[src/rtl/bram24_arb_pkg.sv]
// Shared constants and helpers for the 24-bit block RAM arbiter.
package bram24_arb_pkg;

  localparam int ADDR_W   = 10;
  localparam int DATA_W   = 24;
  localparam int NREQ_MAX = 4;

  // Width of a grant index; never narrower than one bit.
  function automatic int clog2(input int n);
    int w;
    w = 1;
    while ((1 << w) < n) w = w + 1;
    return w;
  endfunction

endpackage

[src/rtl/bram24_arb_if.sv]
// Requester-side bus of the arbiter: request handshake plus shared read response.
interface bram24_arb_if
  import bram24_arb_pkg::*;
#(
  parameter int NREQ = 2
);

  logic [NREQ-1:0]        req_valid;
  logic [NREQ-1:0]        req_ready;
  logic [NREQ-1:0]        req_we;
  logic [NREQ*ADDR_W-1:0] req_addr;
  logic [NREQ*DATA_W-1:0] req_wdata;
  logic [NREQ-1:0]        rsp_valid;
  logic [DATA_W-1:0]      rsp_data;

  modport master (
    output req_valid, req_we, req_addr, req_wdata,
    input  req_ready, rsp_valid, rsp_data
  );

  modport slave (
    input  req_valid, req_we, req_addr, req_wdata,
    output req_ready, rsp_valid, rsp_data
  );

endinterface

[src/rtl/bram24_arb_rr_arbiter.sv]
// Round-robin arbiter: combinational grant, scanning upward from the last winner.
module rr_arbiter
  import bram24_arb_pkg::*;
#(
  parameter int NREQ  = 2,
  parameter int IDX_W = clog2(NREQ)
) (
  input  logic             clk,
  input  logic             rst,
  input  logic [NREQ-1:0]  req,
  input  logic             advance,
  output logic [NREQ-1:0]  grant_onehot,
  output logic [IDX_W-1:0] grant_idx
);

  logic [IDX_W-1:0] last_grant_q, last_grant_d;
  logic [IDX_W:0]   cand;
  logic             found;

  // Extra bit on cand holds last_grant + i before the modulo wrap.
  always_comb begin
    grant_onehot = '0;
    grant_idx    = '0;
    cand         = '0;
    found        = 1'b0;
    if (!rst) begin
      for (int i = 1; i <= NREQ; i++) begin
        cand = {1'b0, last_grant_q} + (IDX_W+1)'(i);
        if (cand >= (IDX_W+1)'(NREQ)) cand = cand - (IDX_W+1)'(NREQ);
        if (!found && req[cand[IDX_W-1:0]]) begin
          found                           = 1'b1;
          grant_idx                       = cand[IDX_W-1:0];
          grant_onehot[cand[IDX_W-1:0]]   = 1'b1;
        end
      end
    end
  end

  always_comb begin
    last_grant_d = advance ? grant_idx : last_grant_q;
  end

  always_ff @(posedge clk) begin
    if (rst) last_grant_q <= IDX_W'(NREQ-1);
    else     last_grant_q <= last_grant_d;
  end

endmodule

[src/rtl/bram24_arb.sv]
// Shares one 24-bit x 1024 synchronous RAM between NREQ requesters, one access per cycle.
module bram24_arb
  import bram24_arb_pkg::*;
#(
  parameter int NREQ = 2
) (
  input  logic              clk,
  input  logic              rst,
  bram24_arb_if.slave       bus,
  output logic              mem_rd_en,
  output logic [ADDR_W-1:0] mem_rd_addr,
  input  logic [DATA_W-1:0] mem_rd_data,
  output logic              mem_wr_en,
  output logic [ADDR_W-1:0] mem_wr_addr,
  output logic [DATA_W-1:0] mem_wr_data
);

  localparam int IDX_W = clog2(NREQ);

  logic [NREQ-1:0]   grant_onehot;
  logic [IDX_W-1:0]  grant_idx;
  logic              accept;
  logic              sel_we;
  logic [ADDR_W-1:0] sel_addr;
  logic [DATA_W-1:0] sel_wdata;

  logic              rsp_pend_q, rsp_pend_d;
  logic [IDX_W-1:0]  rsp_owner_q, rsp_owner_d;

  rr_arbiter #(.NREQ(NREQ), .IDX_W(IDX_W)) u_rr_arbiter (
    .clk          (clk),
    .rst          (rst),
    .req          (bus.req_valid),
    .advance      (accept),
    .grant_onehot (grant_onehot),
    .grant_idx    (grant_idx)
  );

  // Address/data always follow the winner; only the enables are qualified.
  always_comb begin
    accept        = |grant_onehot;
    sel_we        = bus.req_we[grant_idx];
    sel_addr      = bus.req_addr[int'(grant_idx)*ADDR_W +: ADDR_W];
    sel_wdata     = bus.req_wdata[int'(grant_idx)*DATA_W +: DATA_W];
    bus.req_ready = grant_onehot;
    mem_rd_en     = accept && !sel_we;
    mem_wr_en     = accept && sel_we;
    mem_rd_addr   = sel_addr;
    mem_wr_addr   = sel_addr;
    mem_wr_data   = sel_wdata;
  end

  always_comb begin
    rsp_pend_d  = mem_rd_en;
    rsp_owner_d = mem_rd_en ? grant_idx : rsp_owner_q;
  end

  always_ff @(posedge clk) begin
    if (rst) begin
      rsp_pend_q  <= 1'b0;
      rsp_owner_q <= '0;
    end else begin
      rsp_pend_q  <= rsp_pend_d;
      rsp_owner_q <= rsp_owner_d;
    end
  end

  // Gating with rst drops a response whose read was accepted just before reset.
  always_comb begin
    bus.rsp_valid = '0;
    if (rsp_pend_q && !rst) bus.rsp_valid[rsp_owner_q] = 1'b1;
    bus.rsp_data = mem_rd_data;
  end

endmodule

[src/flat_wrapper.sv]
// flat-port wrapper written by rule: the top's interface ports become plain ports
module bram24_arb_flat import bram24_arb_pkg::*;
#(
  parameter int NREQ = 2
)
  (clk, rst, mem_rd_en, mem_rd_addr, mem_rd_data, mem_wr_en, mem_wr_addr, mem_wr_data, bus_req_valid, bus_req_we, bus_req_addr, bus_req_wdata, bus_req_ready, bus_rsp_valid, bus_rsp_data);
  bram24_arb_if #(.NREQ(NREQ)) bus_i ();
  input  logic clk;
  input  logic rst;
  output logic mem_rd_en;
  output logic [ADDR_W-1:0] mem_rd_addr;
  input  logic [DATA_W-1:0] mem_rd_data;
  output logic mem_wr_en;
  output logic [ADDR_W-1:0] mem_wr_addr;
  output logic [DATA_W-1:0] mem_wr_data;
  input wire logic [$bits(bus_i.req_valid)-1:0] bus_req_valid;
  input wire logic [$bits(bus_i.req_we)-1:0] bus_req_we;
  input wire logic [$bits(bus_i.req_addr)-1:0] bus_req_addr;
  input wire logic [$bits(bus_i.req_wdata)-1:0] bus_req_wdata;
  output wire logic [$bits(bus_i.req_ready)-1:0] bus_req_ready;
  output wire logic [$bits(bus_i.rsp_valid)-1:0] bus_rsp_valid;
  output wire logic [$bits(bus_i.rsp_data)-1:0] bus_rsp_data;
  assign bus_i.req_valid = bus_req_valid;
  assign bus_i.req_we = bus_req_we;
  assign bus_i.req_addr = bus_req_addr;
  assign bus_i.req_wdata = bus_req_wdata;
  assign bus_req_ready = bus_i.req_ready;
  assign bus_rsp_valid = bus_i.rsp_valid;
  assign bus_rsp_data = bus_i.rsp_data;
  bram24_arb #(.NREQ(NREQ)) u_core (.clk(clk), .rst(rst), .bus(bus_i), .mem_rd_en(mem_rd_en), .mem_rd_addr(mem_rd_addr), .mem_rd_data(mem_rd_data), .mem_wr_en(mem_wr_en), .mem_wr_addr(mem_wr_addr), .mem_wr_data(mem_wr_data));
endmodule
[config.mk]
export PLATFORM = ihp-sg13g2
export DESIGN_NAME = bram24_arb_flat
export DESIGN_NICKNAME = d
export VERILOG_FILES = /design/src/rtl/bram24_arb_pkg.sv /design/src/rtl/bram24_arb_if.sv /design/src/rtl/bram24_arb_rr_arbiter.sv /design/src/rtl/bram24_arb.sv /design/src/flat_wrapper.sv
export SDC_FILE = /design/constraint.sdc
export NUM_CORES = 1
export LEC_CHECK = 0
export BUFFER_PORTS_ARGS = -buffer_cell sg13g2_buf_2
export CORE_UTILIZATION = 31
export DETAILED_ROUTE_END_ITERATION = 8
export PLACE_DENSITY = 0.92
export SLEW_MARGIN = 20
export SYNTH_ARGS = -nofsm -noshare
export SYNTH_HDL_FRONTEND = slang
export SYNTH_SLANG_ARGS = --single-unit
[constraint.sdc]
create_clock -name clk -period 1.4 [get_ports clk]
set_input_delay 0 -clock clk [delete_from_list [all_inputs] [get_ports clk]]
set_output_delay 0 -clock clk [all_outputs]
set_load 0.05 [all_outputs]
==> results.json, run 1 <==
{
  "total_power_uw": 606.8,
  "critPathMaxStageDelay_ns": 0.21,
  "hold_path.class": "input port to primary output",
  "rrSetupSlack_ns": 0.40,
  "multi_input_area_um2": 809.2,
  "portBuffers": 123,
  "h-tree-depth": 1,
  "syn_inst": 100,
  "pre_cts_ws_ns": 0.3261,
  "die_w_um": 102.1,
  "final-setup-viol-count": 0,
  "hold_buffers": 0,
  "drtPass1Iterations": 4,
  "end_kind": "primary output",
  "track_usage_pct": 6.802,
  "fin_crit_sh_pct": 87.00,
  "antenna_found_initial": 0,
  "synth_area_leaders": "mux2_1, buf_1, mux2_2, dfrbpq_1, buf_16",
  "cts_resized": 0,
  "fp.coreArea_mm2": 0.004287,
  "drv_fanout": 0,
  "setup_tns_ns": 0,
  "dieArea_mm2": 0.01043,
  "cp_slowest_cell": "dfrbpq_1",
  "required_ns": 1.40,
  "clock_path_buffers": 2,
  "outcome": "completed",
  "worst_setup_path_start_kind": "flop",
  "fin_ws_ns": 0.1821,
  "synth_top_area_cell": "mux2_1",
  "cts_buffers": 3,
  "chipHeight_um": 102.1,
  "viasPerCell": 4.482,
  "crit_start": "u_core.u_rr_arbiter.last_grant_q",
  "critPathKind": "flop to primary output",
  "start_util_pct": 32.59,
  "syn2layout_area_growth_pct": 58.44,
  "fin_util_pct": 51.63,
  "rsz0062_at_grt": "false",
  "maxCapViolations": 0,
  "grt_start_max_net_pins": 9,
  "crit_end": "mem_wr_data[9]",
  "max_freq_mhz": 821.1,
  "relSlewSlack_pct": 91.98,
  "layout-drive-gt1-share_pct": 70.77,
  "cts_tree": "built",
  "r2r_start": "u_core.u_rr_arbiter.last_grant_q",
  "cp_top_family": "buffers and inverters",
  "ys_types": 20,
  "avgRoutedWirePerCell_um": 28.14,
  "ys_ff_latch": 3,
  "avgSynthCellArea_um2": 13.97,
  "ir_drop_uv": 2497,
  "yosysWarningCount": 1,
  "cp_num_buf_inv": 3,
  "io_pins": 172,
  "finalHoldViolations": 0,
  "n_antenna_cell": 0,
  "wl_metal2_um": 2628,
  "grt_pass1_vias": 993,
  "cp_data_arrival_time_ns": 1.22,
  "synth_area_mm2": 0.001397,
  "core.rowCount": 17,
  "leakage_nw": 144.4,
  "netlist.area_leader.share_pct": 32.47,
  "taps": 0,
  "wirelength_um": 5487,
  "powerDensity_mw_per_mm2": 274.1,
  "yosysSeqAreaShare_pct": 10.52,
  "drcViolationCount": 0,
  "num-fill-cells": 282,
  "worst_slew_pin_slew_ns": 0.2012,
  "place_congestion": 0.6502,
  "clk_pin_slew_ns": 0.03,
  "num_vias": 874,
  "seq_area_um2": 147.0,
  "r2r-end": "u_core.rsp_pend_q",
  "dr_wl_metal4_um": 61,
  "metal3_length_um": 2797,
  "drtAntennaViolNets": 0,
  "crit_fanout": 7,
  "r2r_cells": 5,
  "path_cells": "nand2_2 > nand3_1 > buf_1 > buf_1 > mux2_1 > buf_2",
  "drt_iter0_drc": 23,
  "finalMaxSlewViolations": 0,
  "path_common_cell": "buf_1",
  "grt_pass1_wl_um": 7718,
  "nets": 294,
  "cts.sinks": 3,
  "cts_setup_buffers": 0,
  "skew_ns": 0.002711,
  "root_buffer": "buf_2",
  "crit_cells": 6,
  "fin_crit_ns": 1.218,
  "grt_overflow_total": 0,
  "clock_latency_ns": 0.13,
  "place_hpwl_um": 5117
}
[how the worst min path moves through the flow]
| stage | end | slack, ns | start | depth (start not counted) |
|---|---|---|---|---|
| 6_report | bus_rsp_data[13] | 0.00004 | mem_rd_data[13] | 0 |
| 3_3_place_gp | bus_rsp_data[12] | 0.0002 | mem_rd_data[12] | 0 |
| 4_1_cts | bus_rsp_data[12] | 0.0002 | mem_rd_data[12] | 0 |
| 2_1_floorplan | u_core.rsp_owner_q | 0.08 | bus_req_we[1] | 1 |
| 5_1_grt | bus_rsp_data[23] | 0.0004 | mem_rd_data[23] | 0 |
| 3_5_place_dp | bus_rsp_data[12] | 0.0002 | mem_rd_data[12] | 0 |
[sequential cells by signal, indices dropped and copies added (netlist names)]
register,cells
u_core.u_rr_arbiter.last_grant_q,1
u_core.rsp_pend_q,1
u_core.rsp_owner_q,1
[metal layers]
| metal | up-vias | track usage, % | share of wire (%) |
|---|---|---|---|
| Metal1 | 491 | - | - |
| Metal2 | 375 | 16.03 | 48 |
| Metal3 | 8 | 11.68 | 51 |
| Metal4 | 0 | 0.04688 | 1.1 |
| Metal5 | - | 0 | 0 |
[worst register-to-register path, stage delays in order, from the launching register on]
cell and delay (ns):
dfrbpq_1 0.20, nand2_2 0.04, nand3_1 0.16, buf_1 0.20
buf_1 0.17, o21ai_1 0.11
[cells by family after synthesis]
logic type | after synthesis | synth area share [%]
AOI/OAI and AO/OA | 6 | 3.896
other | 1 | 0.5195
muxes | 34 | 45.32
DFF | 3 | 10.52
buffers and inverters | 44 | 31.04
and+or+nand+nor | 12 | 8.701
[report_power, final]
part	switching [mW]	internal (mW)	total, mW
Sequential	0.00239	0.120	0.123
Clock	0.0254	0.0438	0.0693
Combinational	0.250	0.165	0.415
[area by class of cell]
class	count	area share (%)
clock buffers	3	1.230
clock inverters	1	0.2459
repair buffers	129	53.11
multi-input cells	52	36.56
inverters	4	1.230
flip-flops and latches	3	6.639
tie cells	3	0.9836
[stage by stage]
step                      std cells  cell area (µm²)  hold WS, ns
after floorplan                 102             1412      0.08090
after global placement          191             2181    0.0001993
after detailed placement        191             2181    0.0001993
after CTS                       195             2214    0.0001993
after global routing            195             2214    0.0004310
final                           195             2214   0.00003940
[synth_stat cells, drive strengths merged]
cell type and n:
nor3 1, mux2 34, nand3b 1, and3 2, nor2b 2, buf 40, nand3 1, nand4 1
tiehi 1, nand2 2, o21ai 6, dfrbpq 3, inv 4, nand2b 2
[placed cells by master, fill, tap and decap left out]
cell type    n
and3_1       2
buf_1        5
buf_2      126
buf_8        1
dfrbpq_1     3
inv_1        4
inv_4        1
mux2_1      25
mux2_2       9
nand2_1      1
nand2_2      1
nand2b_1     2
nand3_1      1
nand3b_1     1
nand4_1      1
nor2b_1      2
nor3_1       1
o21ai_1      6
tiehi        3
(Power assumes the default switching activity.)
==> inputs of run 2 (changes only) <==
Settings changed: BUFFER_PORTS_ARGS -buffer_cell sg13g2_buf_2 to default, CORE_AREA from default to 18 18 81 84, CORE_UTILIZATION 31 to default, DIE_AREA from default to 0 0 99 102, DONT_BUFFER_PORTS from default to 1, PLACE_DENSITY 0.92 to 0.54.
Clock period 1.4 ns to 1.05 ns, I/O delays scaled along.
==> run 2 against run 1 <==
  * Non-clock buffer count is 86 lower
  * Register-to-register slack got worse by 0.15 ns
  * Sequential power rose by 34%
  * Critical path depth grew 1
  * Total power rose by 39%
  * Largest power group unchanged
  * Largest cell class unchanged
  * Via count fell by 25%
  * First-iteration DRC count increased by 17%
==> results.json, run 2 (synthesized netlist as in run 1, its figures left out) <==
{
  "p_comb_share_pct": 69.7,
  "whs_ns": 0.00003811,
  "r2r_start": "u_core.u_rr_arbiter.last_grant_q",
  "nets": 208,
  "cts_buffers": 3,
  "grt_pass1_vias": 736,
  "start_util_pct": 34.84,
  "dieArea_mm2": 0.01010,
  "drt_iter0_drc": 27,
  "hp-start": "mem_rd_data[13]",
  "grt_pass1_wl_um": 7214,
  "chipHeight_um": 102,
  "grt_start_max_net_pins": 9,
  "top_usage_layer": "Metal2",
  "drv_fanout": 0,
  "seq_power_share_pct": 19.5,
  "avgRoutedWirePerCell_um": 49.39,
  "place_congestion": 0.5860,
  "min_path_cells": 0,
  "use_metal4_pct": 0.3761,
  "worst_slew_pin_slew_ns": 0.2233,
  "required_ns": 1.05,
  "fin_crit_ns": 1.005,
  "drtAntennaViolNets": 0,
  "leakage_nw": 155.0,
  "core.rowCount": 17,
  "r2r-end": "u_core.rsp_pend_q",
  "num_vias": 659,
  "r2r_cells": 6,
  "placed_cells": 97,
  "relSlewSlack_pct": 91.09,
  "final_cells": 109,
  "final-setup-viol-count": 0,
  "ir_drop_uv": 2001,
  "place_hpwl_um": 4962,
  "design_area_mm2": 0.002001,
  "reg.largest.list": "u_core.rsp_owner_q: 1 flops, u_core.rsp_pend_q: 1 flops, u_core.u_rr_arbiter.last_grant_q: 1 flops",
  "powerDensity_mw_per_mm2": 421.9,
  "outcome": "completed",
  "finalMaxSlewViolations": 0,
  "worst_setup_path_start_kind": "flop",
  "max_freq_mhz": 995.2,
  "use_metal3_pct": 11.52,
  "crit_fanout": 5,
  "place_area_mm2": 0.001753,
  "whs_endpoint": "bus_rsp_data[13]",
  "viasPerCell": 6.046,
  "p_int_uw": 485.2,
  "h-tree-depth": 1,
  "finalHoldViolations": 0,
  "io_pins": 172,
  "clock_path_buffers": 2,
  "critPathKind": "flop to primary output",
  "root_buffer": "buf_2",
  "fin_util_pct": 49.91,
  "cts.sinks": 3,
  "switching_share_pct": 42.53,
  "drcViolationCount": 0,
  "rrSetupSlack_ns": 0.25,
  "clkPwrFrac_pct": 10.7,
  "syn2layout_area_growth_pct": 43.25,
  "num-fill-cells": 220,
  "die_w_um": 99,
  "portBuffers": 0,
  "cp_data_arrival_time_ns": 1.00,
  "fp.coreArea_mm2": 0.004010,
  "fin_crit_sh_pct": 95.70,
  "clk_pin_slew_ns": 0.03,
  "maxCapViolations": 0,
  "drtPass1Iterations": 4,
  "wirelength_um": 5383,
  "clock_latency_ns": 0.13,
  "setup_tns_ns": 0,
  "layout_common_cells": "buf_8, mux2_1, mux2_2, o21ai_1, buf_2",
  "track_usage_pct": 6.831,
  "grt_overflow_total": 0,
  "n_antenna_cell": 0,
  "hold_path.class": "input port to primary output",
  "final_common_cell": "buf_8",
  "netSwitchingPower_uw": 359.1,
  "skew_ns": 0.0007152,
  "end_kind": "primary output",
  "taps": 0,
  "cts_tree": "built",
  "grtUsagemetal2_pct": 15.84,
  "layout-drive-gt1-share_pct": 47.71,
  "antenna_found_initial": 0
}
-- run 2: changes by cell type in the layout (fill, tap and decap cells not counted), moves of 2 or more --
| cell | change |
|---|---|
| buf_16 | +3 |
| buf_2 | -121 |
| dlygate4sd3_1 | +2 |
| buf_8 | +30 |
-- run 2: area by class of cell --
cell class	count	area, µm²	share of cell area (%)
repair buffers	43	961.6	48.05
multi-input cells	52	809.2	40.44
flip-flops and latches	3	148.8	7.434
clock buffers	3	27.22	1.360
inverters	4	27.22	1.360
tie cells	3	21.77	1.088
clock inverters	1	5.443	0.2720
-- run 2: critical path, cell delays in order, from the launching register on --
cell and delay [ns]:
dfrbpq_2 0.20, nand2_2 0.06, nand3_1 0.05, buf_4 0.10, buf_8 0.08, buf_2 0.10
mux2_1 0.19, buf_8 0.10
-- run 2: worst max path at each step --
| stage | startpoint | end | slack (ns) | cells after the start |
|---|---|---|---|---|
| after global routing | u_core.u_rr_arbiter.last_grant_q | mem_wr_data[6] | -0.002 | 7 |
| after CTS | u_core.u_rr_arbiter.last_grant_q | mem_wr_addr[2] | 0.001 | 6 |
| after floorplan | u_core.u_rr_arbiter.last_grant_q | mem_wr_addr[0] | 0.04 | 6 |
| after detailed placement | u_core.u_rr_arbiter.last_grant_q | mem_wr_addr[9] | 0.08 | 6 |
| after global placement | u_core.u_rr_arbiter.last_grant_q | mem_wr_addr[9] | 0.12 | 6 |
| final | u_core.u_rr_arbiter.last_grant_q | mem_wr_data[6] | 0.05 | 7 |
-- run 2: routing by layer --
metal / vias to the layer above / wire length, µm
Metal1: 320 / -
Metal2: 325 / 2563
Metal3: 14 / 2743
Metal4: 0 / 76
Metal5: - / 0
-- run 2: repair_timing --
item,CTS,global route
pin swaps,0,2
gates cloned,0,0
endpoints found under the hold margin,3,0
resized for setup,5,11
endpoints found under the setup margin,31,34
setup buffers,0,6
hold buffers,2,0
-- run 2: per-stage QoR --
| step | power [mW] | setup slack (ns) |
|---|---|---|
| 2_1_floorplan | 0.6387 | 0.03918 |
| 3_3_place_gp | 0.7116 | 0.1192 |
| 3_5_place_dp | 0.7175 | 0.07864 |
| 4_1_cts | 0.8210 | 0.001101 |
| 5_1_grt | 0.8743 | -0.001541 |
| 6_report | 0.8444 | 0.04519 |
-- run 2: power by group through the flow --
stage               Sequential (mW)  Clock, mW  Combinational (mW)
finish                        0.165     0.0906               0.589
global route                  0.165     0.0985               0.610
detailed placement            0.165          0               0.553
floorplan                     0.164          0               0.475
CTS                           0.164     0.0928               0.564
global placement              0.164          0               0.547
==> inputs of run 3 (changes only) <==
Settings changed: CTS_BUF_LIST from default to sg13g2_buf_8.
==> run 3 against run 2 <==
  * Critical path depth down 1
  * Clock skew about the same
  * Critical path type unchanged
  * Clock-buffer cell count stayed put
  * Total power up 18%
  * Maximum frequency is essentially flat
  * Sequential share of layout area rose by 0.22 points
  * Die area stayed put
==> results.json, run 3 (synthesized netlist as in run 1, its figures left out) <==
{
  "outcome": "completed",
  "place_hpwl_um": 4962,
  "hold_path.class": "input port to primary output",
  "placed_cells": 97,
  "nets": 206,
  "drt_iter0_drc": 57,
  "drcViolationCount": 0,
  "grt_pass1_wl_um": 7272,
  "whs_ns": 0.00003811,
  "design_area_mm2": 0.001943,
  "fin_crit_ns": 1.004,
  "io_pins": 172,
  "n_antenna_cell": 0,
  "wirelength_um": 5302,
  "leakage_nw": 156.8,
  "antenna_found_initial": 0,
  "min_path_cells": 0,
  "finalMaxSlewViolations": 0,
  "reg.largest.list": "u_core.rsp_owner_q: 1 flops, u_core.rsp_pend_q: 1 flops, u_core.u_rr_arbiter.last_grant_q: 1 flops",
  "cts_buffers": 3,
  "drtPass1Iterations": 3,
  "core.rowCount": 17,
  "drtAntennaViolNets": 0,
  "rrSetupSlack_ns": 0.26,
  "setup_tns_ns": 0,
  "portBuffers": 0,
  "cp_num_buf_inv": 3,
  "relSlewSlack_pct": 91.09,
  "final-setup-viol-count": 0,
  "dieArea_mm2": 0.01010,
  "clock_latency_ns": 0.12,
  "fin_ws_ns": 0.04606,
  "taps": 0,
  "path_common_cell": "buf_4",
  "chipHeight_um": 102,
  "cp_top_family": "buffers and inverters",
  "critPathMaxStageDelay_ns": 0.20,
  "end_kind": "primary output",
  "clock_path_buffers": 2,
  "crit_cells": 6,
  "cts.sinks": 3,
  "place_area_mm2": 0.001753,
  "finalHoldViolations": 0,
  "clk_pin_slew_ns": 0.02,
  "h-tree-depth": 1,
  "cts_tree": "built",
  "grt_start_max_net_pins": 9,
  "grt_overflow_total": 0,
  "rsz0062_at_grt": "true",
  "grt_pass1_vias": 746,
  "required_ns": 1.05,
  "final_cells": 107,
  "ir_drop_uv": 3580,
  "num-fill-cells": 227,
  "avgRoutedWirePerCell_um": 49.55,
  "crit_fanout": 8,
  "fin_util_pct": 48.46,
  "r2r_cells": 5,
  "fp.coreArea_mm2": 0.004010,
  "layout_common_cells": "buf_8, mux2_1, mux2_2, o21ai_1",
  "layout-drive-gt1-share_pct": 47.66,
  "skew_ns": 0.0005347,
  "cp_data_arrival_time_ns": 1.00,
  "fin_crit_sh_pct": 95.61,
  "powerDensity_mw_per_mm2": 512.7,
  "path_cells": "nand2_2 > nand3_1 > buf_4 > buf_4 > mux2_1 > buf_8",
  "pre_cts_ws_ns": 0.07864,
  "final_common_cell": "buf_8",
  "viasPerCell": 6.187,
  "drv_fanout": 0,
  "max_freq_mhz": 996.1,
  "worst_slew_pin_slew_ns": 0.2233,
  "start_util_pct": 34.84,
  "track_usage_pct": 6.988,
  "syn2layout_area_growth_pct": 39.09,
  "die_w_um": 99,
  "worst_setup_path_start_kind": "flop",
  "place_congestion": 0.5860,
  "maxCapViolations": 0,
  "num_vias": 662,
  "cp_slowest_cell": "dfrbpq_2",
  "critPathKind": "flop to primary output",
  "total_power_uw": 996.2,
  "root_buffer": "buf_8"
}
[run 3: changes by cell type in the layout (fill, tap and decap cells not counted), sizes merged]
cell	delta
buf	-2
[run 3: layout make-up]
| cell class | count | area, µm² | share of cell area [%] |
|---|---|---|---|
| repair buffers | 41 | 860.0 | 44.26 |
| multi-input cells | 52 | 809.2 | 41.64 |
| flip-flops and latches | 3 | 148.8 | 7.656 |
| clock buffers | 3 | 70.76 | 3.641 |
| inverters | 4 | 27.22 | 1.401 |
| tie cells | 3 | 21.77 | 1.120 |
| clock inverters | 1 | 5.443 | 0.2801 |
[run 3: where the power goes]
group	internal (mW)	switching (mW)	total [mW]
logic	0.249	0.319	0.568
clock network	0.212	0.0511	0.263
registers	0.162	0.00335	0.165
total	0.622	0.374	0.996
[run 3: worst paths after layout]
kind	from	to
worst max-delay path	u_core.u_rr_arbiter.last_grant_q	mem_wr_addr[2]
worst min-delay path	mem_rd_data[13]	bus_rsp_data[13]
worst max register to register	u_core.u_rr_arbiter.last_grant_q	u_core.rsp_pend_q
worst min register to register	u_core.u_rr_arbiter.last_grant_q	u_core.u_rr_arbiter.last_grant_q
[run 3: timing repair]
action | 4_1_cts | 5_1_grt
setup endpoints to repair | 16 | 34
setup buffers | 0 | 4
hold buffers | 2 | 0
pin swaps | 0 | 2
hold endpoints to repair | 3 | 0
resized for setup | 4 | 7
[run 3: metal layers]
metal / vias up / wire length, µm / GRT usage (%)
Metal1: 317 / - / -
Metal5: - / 0 / 0
Metal3: 14 / 2712 / 11.67
Metal4: 0 / 107 / 0.3761
Metal2: 331 / 2483 / 16.36
